`config.mk`:
```
export PLATFORM = ihp-sg13g2
export DESIGN_NAME = uart_rx_flat
export DESIGN_NICKNAME = d
export VERILOG_FILES = /design/src/rtl/uart_rx_if.sv /design/src/rtl/uart_rx.sv /design/src/flat_wrapper.sv
export SDC_FILE = /design/constraint.sdc
export NUM_CORES = 1
export LEC_CHECK = 0
export ABC_CLOCK_PERIOD_IN_PS = 3960
export BUFFER_PORTS_ARGS = -buffer_cell sg13g2_buf_2
export CAP_MARGIN = 20
export CORE_UTILIZATION = 60
export DETAILED_ROUTE_END_ITERATION = 10
export PLACE_DENSITY = 0.91
export SLEW_MARGIN = 30
export SYNTH_ARGS = -nofsm -noshare
export SYNTH_HDL_FRONTEND = slang
export SYNTH_SLANG_ARGS = --single-unit
```
`constraint.sdc`:
```
create_clock -name clk -period 3.96 [get_ports clk]
set_input_delay 0.792 -clock clk [delete_from_list [all_inputs] [get_ports clk]]
set_output_delay 0.792 -clock clk [all_outputs]
set_load 0.01 [all_outputs]
```
`src/rtl/uart_rx_if.sv`:
```
// Register-port bundle shared by the UART receiver and whatever drives its bus.
// The master drives strobes and write data; the slave returns read data and status.
interface uart_rx_if;
  logic       en;
  logic [1:0] addr;
  logic       re;
  logic       we;
  logic [7:0] wdata;
  logic [7:0] rdata;
  logic       rx_valid;
  logic       frame_err;

  modport master (
    output en, addr, re, we, wdata,
    input  rdata, rx_valid, frame_err
  );

  modport slave (
    input  en, addr, re, we, wdata,
    output rdata, rx_valid, frame_err
  );
endinterface

```
`src/rtl/uart_rx.sv`:
```
// 8N1 UART receiver with a 2-bit register port (RXDATA, STATUS, BAUD).
// Holds one received byte plus valid/framing/overrun flags until RXDATA is read.
module uart_rx #(
  parameter logic [7:0] DIV_RST = 8'd130
) (
  input  logic       clk,
  input  logic       rst,
  uart_rx_if.slave   bus,
  input  logic       rx,
  output logic [1:0] state_dbg
);

  typedef enum logic [1:0] {
    IDLE  = 2'd0,
    START = 2'd1,
    DATA  = 2'd2,
    STOP  = 2'd3
  } state_t;

  localparam logic [1:0] A_RXDATA = 2'b00;
  localparam logic [1:0] A_STATUS = 2'b01;
  localparam logic [1:0] A_BAUD   = 2'b10;

  logic       rx_meta, rx_s, rx_prev;
  state_t     state, state_n;
  logic [7:0] cnt, cnt_n;
  logic [2:0] bit_idx, bit_n;
  logic [7:0] shift, shift_n;
  logic [7:0] div_q, div_q_n;
  logic [7:0] div;
  logic [7:0] holding;
  logic       rx_valid_q, frame_err_q, overrun_q;

  logic       rd_clr;
  logic       valid_eff;
  logic       load_byte, set_ovr, set_ferr;

  // A read of RXDATA clears flags before this edge's new events are applied.
  assign rd_clr    = bus.re && (bus.addr == A_RXDATA);
  assign valid_eff = rx_valid_q && !rd_clr;

  always_ff @(posedge clk) begin
    if (rst) begin
      rx_meta <= 1'b1;
      rx_s    <= 1'b1;
      rx_prev <= 1'b1;
    end else begin
      rx_meta <= rx;
      rx_s    <= rx_meta;
      rx_prev <= rx_s;
    end
  end

  always_ff @(posedge clk) begin
    if (rst) begin
      state   <= IDLE;
      cnt     <= '0;
      bit_idx <= '0;
      shift   <= '0;
      div_q   <= DIV_RST;
    end else begin
      state   <= state_n;
      cnt     <= cnt_n;
      bit_idx <= bit_n;
      shift   <= shift_n;
      div_q   <= div_q_n;
    end
  end

  always_comb begin
    state_n   = state;
    cnt_n     = cnt;
    bit_n     = bit_idx;
    shift_n   = shift;
    div_q_n   = div_q;
    load_byte = 1'b0;
    set_ovr   = 1'b0;
    set_ferr  = 1'b0;
    case (state)
      IDLE: begin
        if ((div >= 8'd2) && rx_prev && !rx_s) begin
          state_n = START;
          cnt_n   = '0;
          div_q_n = div;
        end
      end
      START: begin
        // Half a bit in: a high line here means the edge was a glitch.
        if (cnt == (div_q >> 1) - 8'd1) begin
          cnt_n = '0;
          if (!rx_s) begin
            state_n = DATA;
            bit_n   = '0;
          end else begin
            state_n = IDLE;
          end
        end else begin
          cnt_n = cnt + 8'd1;
        end
      end
      DATA: begin
        if (cnt == div_q - 8'd1) begin
          cnt_n   = '0;
          shift_n = {rx_s, shift[7:1]};
          if (bit_idx == 3'd7) begin
            state_n = STOP;
          end else begin
            bit_n = bit_idx + 3'd1;
          end
        end else begin
          cnt_n = cnt + 8'd1;
        end
      end
      STOP: begin
        if (cnt == div_q - 8'd1) begin
          cnt_n   = '0;
          state_n = IDLE;
          if (rx_s) begin
            if (valid_eff) set_ovr = 1'b1;
            else           load_byte = 1'b1;
          end else begin
            set_ferr = 1'b1;
          end
        end else begin
          cnt_n = cnt + 8'd1;
        end
      end
      default: state_n = IDLE;
    endcase
    // Disabling abandons any frame in flight without touching held data.
    if (!bus.en) begin
      state_n   = IDLE;
      cnt_n     = '0;
      load_byte = 1'b0;
      set_ovr   = 1'b0;
      set_ferr  = 1'b0;
    end
  end

  always_ff @(posedge clk) begin
    if (rst) begin
      div         <= DIV_RST;
      holding     <= '0;
      rx_valid_q  <= 1'b0;
      frame_err_q <= 1'b0;
      overrun_q   <= 1'b0;
    end else begin
      if (bus.we && (bus.addr == A_BAUD)) div <= bus.wdata;
      if (load_byte) holding <= shift;
      rx_valid_q  <= load_byte || valid_eff;
      frame_err_q <= set_ferr || (frame_err_q && !rd_clr);
      overrun_q   <= set_ovr  || (overrun_q   && !rd_clr);
    end
  end

  always_comb begin
    bus.rdata = 8'h00;
    if (bus.re) begin
      case (bus.addr)
        A_RXDATA: bus.rdata = holding;
        A_STATUS: bus.rdata = {5'b0, overrun_q, frame_err_q, rx_valid_q};
        A_BAUD:   bus.rdata = div;
        default:  bus.rdata = 8'h00;
      endcase
    end
  end

  assign bus.rx_valid  = rx_valid_q;
  assign bus.frame_err = frame_err_q;
  assign state_dbg     = state;

endmodule

```
`src/flat_wrapper.sv`:
```
// flat-port wrapper written by rule: the top's interface ports become plain ports
module uart_rx_flat 
#(
  parameter logic [7:0] DIV_RST = 8'd130
)
  (clk, rst, rx, state_dbg, bus_en, bus_addr, bus_re, bus_we, bus_wdata, bus_rdata, bus_rx_valid, bus_frame_err);
  uart_rx_if bus_i ();
  input  logic clk;
  input  logic rst;
  input  logic rx;
  output logic [1:0] state_dbg;
  input wire logic [$bits(bus_i.en)-1:0] bus_en;
  input wire logic [$bits(bus_i.addr)-1:0] bus_addr;
  input wire logic [$bits(bus_i.re)-1:0] bus_re;
  input wire logic [$bits(bus_i.we)-1:0] bus_we;
  input wire logic [$bits(bus_i.wdata)-1:0] bus_wdata;
  output wire logic [$bits(bus_i.rdata)-1:0] bus_rdata;
  output wire logic [$bits(bus_i.rx_valid)-1:0] bus_rx_valid;
  output wire logic [$bits(bus_i.frame_err)-1:0] bus_frame_err;
  assign bus_i.en = bus_en;
  assign bus_i.addr = bus_addr;
  assign bus_i.re = bus_re;
  assign bus_i.we = bus_we;
  assign bus_i.wdata = bus_wdata;
  assign bus_rdata = bus_i.rdata;
  assign bus_rx_valid = bus_i.rx_valid;
  assign bus_frame_err = bus_i.frame_err;
  uart_rx #(.DIV_RST(DIV_RST)) u_core (.clk(clk), .rst(rst), .bus(bus_i), .rx(rx), .state_dbg(state_dbg));
endmodule
```
Word-level counts from Yosys, hierarchy flattened
Index checks and enable logic that the tools add are counted.
{ "classes": {"add_sub_neg": 4, "order_cmp": 1, "n_eq_ne": 15, "n_mux": 32, "bitwise": 1, "n_reduce_logical": 21} }
{ "ops": {"columns": ["operator", "n"], "rows": [
  ["8-bit one-hot mux with 3 select lines", 2],
  ["8-bit two-way mux", 4],
  ["8-bit equality test", 2],
  ["1-bit two-way mux", 14],
  ["2-bit two-way mux", 6],
  ["3-bit two-way mux", 4],
  ["2-bit by 1-bit != test with 1-bit output (second input constant)", 5],
  ["5-bit AND reduction", 2],
  ["8-bit by 1-bit adder with 8-bit output (second input constant)", 1],
  ["8-bit by 2-bit greater-or-equal comparator with 1-bit output (second input constant)", 1],
  ["2-bit one-hot mux with 4 select lines", 1],
  ["7-bit by 1-bit subtractor with 8-bit output (second input constant)", 1],
  ["8-bit by 1-bit subtractor with 8-bit output (second input constant)", 1],
  ["1-bit logical AND", 7],
  ["2-bit equality test (second input constant)", 3],
  ["3-bit one-hot mux with 2 select lines", 1],
  ["2-bit by 1-bit equality test with 1-bit output (second input constant)", 2],
  ["2-bit logical NOT", 2],
  ["2-bit != test (second input constant)", 2],
  ["2-bit AND reduction", 2],
  ["2-bit OR reduction", 2],
  ["3-bit by 1-bit adder with 3-bit output (second input constant)", 1],
  ["3-bit equality test (second input constant)", 1],
  ["1-bit logical OR", 3],
  ["3 further kinds", 4]
]} }
{ "totals": {"reg_bits": 51, "in_bits": 16, "output_inout_bits": 12, "wordCells": 87} }

Longest topological paths before layout
Gate-level depths: netlist (run 1).
{ "depth": {"word_depth": 10, "ltp_mapped": 10, "mapped_depth_nobuf": 8} }

Worst setup path after synthesis (run 1)
OpenSTA, ideal clock, no wires.
{ "synth_timing": {"path_type": "input to output", "startpoint": "input port bus_addr[1]", "endpoint": "output port bus_rdata[3]", "arrival_ns": 1.282, "t_required_ns": 3.168, "slack_ns": 1.886, "path_stages": 4, "n_path_buf": 2, "cell_sequence": "buf_1 -> buf_1 -> nand2b_1 -> a21oi_1"} }
{ "synth_between": {"elab_chain_cells": 3, "elab_cells_between_ends": 5, "cone_classes": "2 x eq/ne; 2 x mux; 1 x reduce/logical"} }
{ "synth_rtl": {"columns": ["element", "line_no", "source"], "rows": [
  ["start: declaration", "flat_wrapper.sv:13", "input wire logic [$bits(bus_i.addr)-1:0] bus_addr;"],
  ["2-bit equality test, or another cell as far along", "uart_rx.sv:159", "case (bus.addr)"],
  ["8-bit one-hot mux with 3 select lines *", "uart_rx.sv:159", null],
  ["8-bit two-way mux *", "uart_rx.sv:158", "if (bus.re) begin"],
  ["end: declaration", "flat_wrapper.sv:17", "output wire logic [$bits(bus_i.rdata)-1:0] bus_rdata;"]
]} }
Every way passes the cells marked *; elsewhere a longest branch is shown, timed or not.

Worst setup path in the final report (run 1)
{ "layout_timing": {"startpoint": "register u_core.div_q[1]", "endpoint": "register u_core.holding[7]"} }
{ "layout_between": {"elab_chain_cells": 5} }
{ "layout_rtl": {"columns": ["element", "line_no", "source"], "rows": [
  ["start: declaration", "uart_rx.sv:29", "logic [7:0] div_q, div_q_n;"],
  ["start signal: assignment", "uart_rx.sv:66", "div_q <= div_q_n;"],
  ["8-bit by 1-bit subtractor with 8-bit output", "uart_rx.sv:115", "if (cnt == div_q - 8'd1) begin"],
  ["8-bit equality test", "uart_rx.sv:115", null],
  ["1-bit two-way mux", "uart_rx.sv:115", null],
  ["1-bit two-way mux", "uart_rx.sv:79", "case (state)"],
  ["1-bit two-way mux", "uart_rx.sv:131", "if (!bus.en) begin"],
  ["end signal: assignment", "uart_rx.sv:149", "if (load_byte) holding <= shift;"],
  ["end: declaration", "uart_rx.sv:31", "logic [7:0] holding;"]
]} }
No other way between the ends.
A chain may end at the register's enable or synchronous reset.

==> results of run 1 <==
==> per-layer routing <==
layer / track usage [%] / vias up / part of all wire (%)
Metal3: 10.5 / 86 / 38
Metal4: 0.144 / 0 / 4.2
Metal2: 22.0 / 1013 / 58
Metal5: 0 / - / 0
Metal1: - / 1250 / -
==> cells by family after synthesis <==
logic type / after synthesis
xor gates and xnor gates: 17
DFF: 51
AOI/OAI and AO/OA: 49
buffers and inverters: 27
and+or+nand+nor: 147
muxes: 29
other: 1
==> power groups by stage <==
| stage | logic [uW] | registers [uW] | clock network (uW) |
|---|---|---|---|
| 2_1_floorplan | 27.2 | 703 | 0 |
| 3_3_place_gp | 37.4 | 705 | 0 |
| 3_5_place_dp | 38.5 | 705 | 0 |
| 4_1_cts | 38.7 | 695 | 211 |
| 5_1_grt | 44.6 | 694 | 226 |
| 6_report | 40.0 | 695 | 203 |
==> cell usage in the layout (no fill, tap or decap), types with 10 or more instances in the layout <==
cell,synthesis,final
a21oi_1,22,22
and2_1,22,22
buf_1,10,10
buf_2,1,27
dfrbpq_1,51,51
inv_1,14,19
mux2_1,29,29
nand2_1,34,34
nand2b_1,12,12
nand3_1,15,15
nor2_1,19,19
nor2b_1,13,13
o21ai_1,15,15
tiehi,1,51
xnor2_1,10,10
==> area by class of cell <==
cell class                      instances  area (um2)
Clock inverter                          5        27.2
Fill cell                             381        2460
Tie cell                               51         370
Inverter                               14        76.2
Timing Repair Buffer                   37         318
Sequential cell                        51        2500
Clock buffer                            9         131
Multi-Input combinational cell        242        2560
==> Yosys cell counts, drive strengths merged <==
master  number  area share [%]
mux2        29              10
inv         14             1.4
nor2        20             2.8
tiehi        1            0.14
nand4        3            0.62
xor2         7             1.9
nor3         4            0.69
dfrbpq      51              47
or2          9             1.6
or3          1            0.24
nor4         5             1.2
a21oi       22             3.8
a22oi        5             1.0
buf         13             2.3
nor2b       13             2.2
or4          2            0.55
a221oi       3            0.83
nand2       36             5.1
a21o         4            0.96
and2        22             3.8
o21ai       15             2.6
xnor2       10             2.8
nand3b       1            0.24
nand3       15             2.6
and3         1            0.24
and4         3            0.83
nand2b      12             2.1
==> flip-flops by register name, summed over array words and instances (netlist names) <==
signal and cells:
u_core.cnt 8, u_core.div 8, u_core.div_q 8, u_core.holding 8
u_core.shift 8, u_core.bit_idx 3, u_core.state_dbg 2, u_core.bus.frame_err 1
u_core.bus.rx_valid 1, u_core.overrun_q 1, u_core.rx_meta 1, u_core.rx_prev 1
u_core.rx_s 1
==> stage by stage <==
| stage | instances | utilization, % | area, um2 |
|---|---|---|---|
| 2_1_floorplan | 371 | - | 5630 |
| 3_3_place_gp | 395 | 69.0 | 5830 |
| 3_5_place_dp | 395 | 69.0 | 5830 |
| 4_1_cts | 409 | 70.8 | 5980 |
| 5_1_grt | 409 | 70.8 | 5980 |
| 6_report | 409 | 70.8 | 5980 |
==> worst max path at each step <==
stage | startpoint | endpoint | slack [ps] | depth (start not counted)
2_1_floorplan | bus_addr[1] | bus_rdata[3] | 1890 | 4
3_3_place_gp | bus_addr[1] | bus_rdata[6] | 1730 | 6
6_report | u_core.div_q[1]$_SDFFE_PP1P_ | u_core.holding[7]$_SDFFE_PP0P_ | 1630 | 7
5_1_grt | u_core.div_q[1]$_SDFFE_PP1P_ | u_core.holding[7]$_SDFFE_PP0P_ | 1440 | 7
3_5_place_dp | u_core.div_q[1]$_SDFFE_PP1P_ | u_core.holding[7]$_SDFFE_PP0P_ | 1660 | 7
4_1_cts | u_core.div_q[1]$_SDFFE_PP1P_ | u_core.holding[7]$_SDFFE_PP0P_ | 1620 | 7
==> results.sh, run 1 <==
export IMPL_fp_row_count=24
export IMPL_rsz0062_at_grt="false"
export IMPL_crit_buf_inv=0
export IMPL_cts_inserted_buffers=9
export IMPL_combPwrFrac_pct=4.3
export IMPL_clk_insertion_delay_late_ps=240
export IMPL_timing_final_ws_setup_ps=1630
export IMPL_port_buffers=27
export IMPL_core_area_um2=8450
export IMPL_vias=2349
export IMPL_max_cap_violations=0
export IMPL_via_per_inst=5.74
export IMPL_path_max_fanout=8
export IMPL_netlist_area_um2=5270
export IMPL_clkTransAtPathRegs_ps=50
export IMPL_p_leak_uw=0.185
export IMPL_die_width_um=129
export IMPL_htree_levels=3
export IMPL_crit_chain="nor4_2 > a21oi_1 > or4_1 > a221oi_1 > nand3_1 > mux2_1 > and2_1"
export IMPL_fin_skew_ps=9.29
export IMPL_area_delta_synth_final_pct=13.6
export IMPL_cp_start_kind="flop"
export IMPL_pwr_share_seq_pct=74.1
export IMPL_ys_warn_count=1
export IMPL_power_uw=938
export IMPL_r2r_end="u_core.holding[7]$_SDFFE_PP0P_"
export IMPL_drt_drc_violations_left=0
export IMPL_hold_path_end="u_core.rx_s$_SDFF_PP1_"
export IMPL_hpwlAfterDp_um=7010
export IMPL_fin_nets=422
export IMPL_fmax_mhz=429
export IMPL_reg2reg_depth=7
export IMPL_slew_headroom_pct=79.0
export IMPL_path_class="flop to flop"
export IMPL_fin_hold_ws_ps=292
export IMPL_n_tap_cell=0
export IMPL_layout_drive_gt1_share_pct=9.78
export IMPL_grt_pass1_vias=2314
export IMPL_p_int_uw=795
export IMPL_cts_root_buffer="buf_4"
export IMPL_wl_per_cell_um=21.9
export IMPL_final_hold_viol_count=0
export IMPL_syn_avg_cell_area_um2=16.4
export IMPL_synth_comb_area_leader="simple AND/OR/NAND/NOR gates"
export IMPL_wl_metal4_um=379
export IMPL_required_ps=4080
export IMPL_finalCriticalPeriod_ps=2330
export IMPL_ys_seq_area_share_pct=47.5
export IMPL_grt_max_degree=9
export IMPL_period_share_pct=58.8
export IMPL_antenna_cells=0
export IMPL_grt_antenna_before_repair=0
export IMPL_grt_pass1_wl_um=14200
export IMPL_synthMuxAreaShare_pct=9.99
export IMPL_hp_class="flop to flop"
export IMPL_ir_drop_mv=2.86
export IMPL_synthXorXnorAreaFrac_pct=4.69
export IMPL_ys_types=33
export IMPL_die_h_um=129
export IMPL_final_antenna_net_count=0
export IMPL_synth_compound_area_share_pct=9.20
export IMPL_ios=28
export IMPL_cts_resized=0
export IMPL_clockPowerShare_pct=21.6
export IMPL_timing_rr_start="u_core.div_q[1]$_SDFFE_PP1P_"
export IMPL_fin_setup_tns_ps=0
export IMPL_cts_sinks=51
export IMPL_outcome="finished, final reports clean"
export IMPL_routabilityCongestion=0.456
export IMPL_setup_viol=0
export IMPL_cp_top_family="simple AND/OR/NAND/NOR gates"
export IMPL_holdPathStages=1
export IMPL_cp_slowest_cell="nand3_1"
export IMPL_holdBufCountCts=0
export IMPL_power_density_nw_per_um2=157
export IMPL_p_sw_uw=143
export IMPL_dp_slack_ps=1660
export IMPL_tightest_slew_ps=526
export IMPL_post_cts_setup_buffers=0
export IMPL_drt_wl_total_um=8960
export IMPL_cts_buffer_depth=2
export IMPL_wl_metal2_um=5200
export IMPL_dr_first_iter_drc_count=204
export IMPL_first_pass_iters=5
export IMPL_fanout_violations=0
export IMPL_grt_overflow=0
export IMPL_hp_start="u_core.rx_meta$_SDFF_PP1_"
export IMPL_yosys_area_share_simple_pct=24.8
export IMPL_slowest_delay_ps=560
export IMPL_grt_usage_pct=7.79
export IMPL_p_sw_share_pct=15.2
export IMPL_start_util_pct=62.3
export IMPL_final_max_slew_viol_count=0
export IMPL_cp_arrival_ps=2450
export IMPL_synth_cells=321
export IMPL_ys_ff_latch=51
export IMPL_regToRegSetupSlack_ps=1630
export IMPL_crit_path_end_kind="flop"
export IMPL_cts_tree="built"
export IMPL_die_area_um2=16600
export IMPL_wl_metal3_um=3390
No activity file was read; power rests on OpenSTA's default activity.
==> inputs of run 2 (changes only) <==
Settings changed: ABC_CLOCK_PERIOD_IN_PS 3960 to 2200, CORE_UTILIZATION 60 to 59, PLACE_DENSITY 0.91 to 0.9.
Clock period 3.96 ns to 2.2 ns, I/O delays scaled along.
==> results.sh, run 2 (synthesized netlist as in run 1, its figures left out) <==
export IMPL_grt_overflow=0
export IMPL_wl_metal3_um=3420
export IMPL_hold_path_end="u_core.rx_s$_SDFF_PP1_"
export IMPL_drt_wl_total_um=8640
export IMPL_grt_max_degree=9
export IMPL_outcome="finished, final reports clean"
export IMPL_final_antenna_net_count=0
export IMPL_wl_metal4_um=253
export IMPL_required_ps=2320
export IMPL_via_per_inst=5.63
export IMPL_hp_start="u_core.rx_meta$_SDFF_PP1_"
export IMPL_regToRegSetupSlack_ps=220
export IMPL_drt_drc_violations_left=0
export IMPL_tightest_slew_ps=443
export IMPL_vias=2312
export IMPL_reg2reg_depth=8
export IMPL_die_width_um=129
export IMPL_cts_inserted_buffers=9
export IMPL_crit_path_end_kind="flop"
export IMPL_area_delta_synth_final_pct=13.9
export IMPL_path_max_fanout=8
export IMPL_final_hold_viol_count=0
export IMPL_fillCellCount=414
export IMPL_die_h_um=129
export IMPL_start_util_pct=61.7
export IMPL_period_share_pct=90.0
export IMPL_layout_common_cells="dfrbpq_1 (51), tiehi (51), nand2_1 (34)"
export IMPL_clk_insertion_delay_late_ps=230
export IMPL_final_max_slew_viol_count=0
export IMPL_timing_final_ws_setup_ps=221
export IMPL_fin_skew_ps=4.22
export IMPL_p_leak_uw=0.183
export IMPL_power_uw=1680
export IMPL_dp_slack_ps=253
export IMPL_fmax_mhz=505
export IMPL_fanout_violations=0
export IMPL_cts_root_buffer="buf_4"
export IMPL_rsz0062_at_grt="false"
export IMPL_ios=28
export IMPL_grt_antenna_before_repair=0
export IMPL_first_pass_iters=4
export IMPL_grt_usage_pct=7.41
export IMPL_cts_tree="built"
export IMPL_cts_buffer_depth=2
export IMPL_finalCriticalPeriod_ps=1980
export IMPL_port_buffers=27
export IMPL_cts_resized=0
export IMPL_routabilityCongestion=0.471
export IMPL_cts_sinks=51
export IMPL_grt_pass1_vias=2242
export IMPL_ir_drop_mv=3.28
export IMPL_r2r_end="u_core.holding[2]$_SDFFE_PP0P_"
export IMPL_slew_headroom_pct=82.3
export IMPL_fin_setup_tns_ps=0
export IMPL_wl_per_cell_um=21.0
export IMPL_power_density_nw_per_um2=280
export IMPL_core_area_um2=8530
export IMPL_dr_first_iter_drc_count=179
export IMPL_setup_viol=0
export IMPL_antenna_cells=0
export IMPL_fp_row_count=24
export IMPL_post_cts_setup_buffers=0
export IMPL_path_class="flop to flop"
export IMPL_cp_arrival_ps=2100
export IMPL_grt_pass1_wl_um=13800
export IMPL_htree_levels=3
export IMPL_n_tap_cell=0
export IMPL_wl_metal2_um=4970
export IMPL_max_cap_violations=0
export IMPL_clkTransAtPathRegs_ps=50
export IMPL_hp_class="flop to flop"
export IMPL_holdPathStages=1
export IMPL_hpwlAfterDp_um=6850
export IMPL_timing_rr_start="u_core.div_q[1]$_SDFFE_PP1P_"
export IMPL_holdBufCountCts=0
export IMPL_cp_start_kind="flop"
export IMPL_layout_drive_gt1_share_pct=9.73
export IMPL_die_area_um2=16800
export IMPL_fin_nets=424
[run 2: changes by cell type in the layout (fill, tap and decap cells not counted), sizes merged]
cell / delta
buf: +2
[run 2: area by class of cell]
| cell class | count | area, um2 | area share (%) |
|---|---|---|---|
| inverter | 14 | 76.2 | 1.27 |
| timing repair buffer | 39 | 332 | 5.54 |
| sequential | 51 | 2500 | 41.7 |
| tie | 51 | 370 | 6.17 |
| clock inverter | 5 | 27.2 | 0.454 |
| clock buffer | 9 | 131 | 2.18 |
| multi-input combinational | 242 | 2560 | 42.7 |
[run 2: worst max path at each step]
stage | startpoint | endpoint | slack (ps) | cells past startpoint
4_1_cts | u_core.div_q[1]$_SDFFE_PP1P_ | u_core.holding[2]$_SDFFE_PP0P_ | 230 | 8
5_1_grt | u_core.div_q[1]$_SDFFE_PP1P_ | u_core.holding[2]$_SDFFE_PP0P_ | 70 | 8
6_report | u_core.div_q[1]$_SDFFE_PP1P_ | u_core.holding[2]$_SDFFE_PP0P_ | 220 | 8
2_1_floorplan | u_core.div_q[1]$_SDFFE_PP1P_ | u_core.bit_idx[2]$_SDFFE_PP0P_ | 610 | 10
3_5_place_dp | u_core.div_q[1]$_SDFFE_PP1P_ | u_core.holding[2]$_SDFFE_PP0P_ | 250 | 8
3_3_place_gp | u_core.div_q[1]$_SDFFE_PP1P_ | u_core.holding[3]$_SDFFE_PP0P_ | 360 | 8
[run 2: layer usage]
| metal | part of all wire, % | global-route usage [%] | up-vias |
|---|---|---|---|
| Metal1 | - | - | 1259 |
| Metal2 | 58 | 20.6 | 1006 |
| Metal3 | 40 | 10.2 | 47 |
| Metal4 | 2.9 | 0.143 | 0 |
| Metal5 | 0 | 0 | - |
[run 2: power breakdown]
part / internal, uW / switching (uW)
Combinational: 29.1 / 43.1
Sequential: 1250 / 6.36
Clock: 158 / 198
Total: 1430 / 247
[run 2: critical path, stage by stage (launching register included)]
cell	delay, ps
dfrbpq_1	260
nor4_2	310
a21oi_1	120
or4_1	180
a221oi_1	380
nand3_1	140
buf_1	200
mux2_1	180
and2_1	80
[run 2: stage by stage]
| stage | area, um2 | util (%) | instances | hold WS (ps) |
|---|---|---|---|---|
| after detailed placement | 5840 | 68.4 | 397 | 279 |
| after CTS | 6000 | 70.3 | 411 | 298 |
| after global routing | 6000 | 70.3 | 411 | 312 |
| after global placement | 5840 | 68.4 | 397 | 269 |
| after floorplan | 5630 | - | 371 | 266 |
| final | 6000 | 70.3 | 411 | 294 |
==> inputs of run 3 (changes only) <==
Settings changed: ABC_CLOCK_PERIOD_IN_PS 2200 to 2040.
Clock period 2.2 ns to 2.04 ns, I/O delays scaled along.
==> results.sh, run 3 (synthesized netlist as in run 1, its figures left out) <==
export IMPL_outcome="finished, final reports clean"
export IMPL_fanout_violations=0
export IMPL_grt_usage_pct=8.05
export IMPL_layout_common_cells="dfrbpq_1 (51), tiehi (51), nand2_1 (34)"
export IMPL_grt_max_degree=9
export IMPL_timing_rr_start="u_core.div_q[1]$_SDFFE_PP1P_"
export IMPL_cts_tree="built"
export IMPL_cts_buffer_depth=2
export IMPL_area_delta_synth_final_pct=14.4
export IMPL_wl_per_cell_um=22.0
export IMPL_die_width_um=129
export IMPL_rsz0062_at_grt="false"
export IMPL_first_pass_iters=4
export IMPL_vias=2366
export IMPL_via_per_inst=5.71
export IMPL_start_util_pct=61.7
export IMPL_fin_nets=427
export IMPL_clkTransAtPathRegs_ps=50
export IMPL_cts_inserted_buffers=9
export IMPL_hp_class="flop to flop"
export IMPL_grt_pass1_wl_um=15000
export IMPL_cts_sinks=51
export IMPL_drt_wl_total_um=9110
export IMPL_multi_input_area_um2=2560
export IMPL_power_density_nw_per_um2=302
export IMPL_port_buffers=27
export IMPL_regToRegSetupSlack_ps=180
export IMPL_ios=28
export IMPL_fin_skew_ps=5.77
export IMPL_fmax_mhz=537
export IMPL_fp_row_count=24
export IMPL_seq_area_um2=2500
export IMPL_crit_path_end_kind="flop"
export IMPL_max_cap_violations=0
export IMPL_n_tap_cell=0
export IMPL_die_h_um=129
export IMPL_routabilityCongestion=0.457
export IMPL_holdBufCountCts=0
export IMPL_final_max_slew_viol_count=0
export IMPL_path_max_fanout=8
export IMPL_final_antenna_net_count=0
export IMPL_fillCellCount=397
export IMPL_grt_antenna_before_repair=0
export IMPL_path_class="flop to flop"
export IMPL_required_ps=2160
export IMPL_fin_setup_tns_ps=0
export IMPL_critPathLaunch="u_core.div_q[1]$_SDFFE_PP1P_"
export IMPL_grt_overflow=0
export IMPL_utilization_pct=70.6
export IMPL_post_cts_setup_buffers=0
export IMPL_antenna_cells=0
export IMPL_cp_arrival_ps=1980
export IMPL_hold_path_end="u_core.rx_s$_SDFF_PP1_"
export IMPL_final_hold_viol_count=0
export IMPL_setup_viol=0
export IMPL_grt_pass1_vias=2372
export IMPL_dr_first_iter_drc_count=156
export IMPL_cts_resized=0
export IMPL_cp_start_kind="flop"
export IMPL_reg2reg_depth=9
export IMPL_layout_drive_gt1_share_pct=9.90
export IMPL_slew_headroom_pct=87.5
export IMPL_p_leak_uw=0.185
export IMPL_cts_root_buffer="buf_4"
export IMPL_r2r_end="u_core.shift[0]$_SDFFE_PP0P_"
export IMPL_ir_drop_mv=3.50
export IMPL_clk_insertion_delay_late_ps=230
export IMPL_drt_drc_violations_left=0
export IMPL_hp_start="u_core.rx_meta$_SDFF_PP1_"
export IMPL_die_area_um2=16800
export IMPL_hpwlAfterDp_um=7040
export IMPL_core_area_um2=8530
export IMPL_htree_levels=3
export IMPL_holdPathStages=1
export IMPL_tightest_slew_ps=312
export IMPL_finalCriticalPeriod_ps=1860
export IMPL_period_share_pct=91.2
## run 3: cell types whose count changed in the layout (fill, tap and decap cells not counted)
| cell | delta |
|---|---|
| buf_1 | +2 |
| buf_2 | +1 |
## run 3: cell type report
type / instances / area share [%]
Multi-Input combinational cell: 242 / 42.6
Clock buffer: 9 / 2.17
Clock inverter: 5 / 0.452
Tie cell: 51 / 6.15
Timing Repair Buffer: 42 / 5.91
Sequential cell: 51 / 41.5
Inverter: 14 / 1.27
## run 3: per-stage QoR
step                worst slack [ps]  hold slack (ps)  instances  total power [uW]  cell area (um2)
floorplan                        455              266        371              1420             5630
global placement                 301              269        398              1440             5850
detailed placement               176              276        398              1440             5850
CTS                              117              300        412              1820             6010
global route                    92.8              316        414              1870             6020
finish                           180              292        414              1820             6020
## run 3: how the worst max path moves through the flow
| stage | endpoint | slack [ps] | depth (start not counted) |
|---|---|---|---|
| after floorplan | u_core.bit_idx[2]$_SDFFE_PP0P_ | 450 | 10 |
| after global placement | u_core.shift[5]$_SDFFE_PP0P_ | 300 | 8 |
| after detailed placement | u_core.shift[0]$_SDFFE_PP0P_ | 180 | 8 |
| after CTS | u_core.shift[0]$_SDFFE_PP0P_ | 120 | 8 |
| after global routing | u_core.shift[0]$_SDFFE_PP0P_ | 90 | 9 |
| final | u_core.shift[0]$_SDFFE_PP0P_ | 180 | 9 |
## run 3: worst max-delay path, cell delays in order, from the launching register on
cell and delay (ps):
dfrbpq_1 260, or4_1 290, o21ai_1 110, nand4_1 170, a221oi_1 130, buf_2 140
buf_1 170, nand2_2 210, mux2_1 180, and2_1 90
## run 3: power by group
part           switching, uW  internal, uW
Sequential              7.15          1340
Clock                    219           170
Combinational           46.0          31.4
## run 3: per-layer routing
metal	part of all wire, %	routed length, um	global-route usage [%]
Metal2	56	5140	22.4
Metal3	38	3460	10.9
Metal4	5.6	506	0.343
Metal5	0	0	0
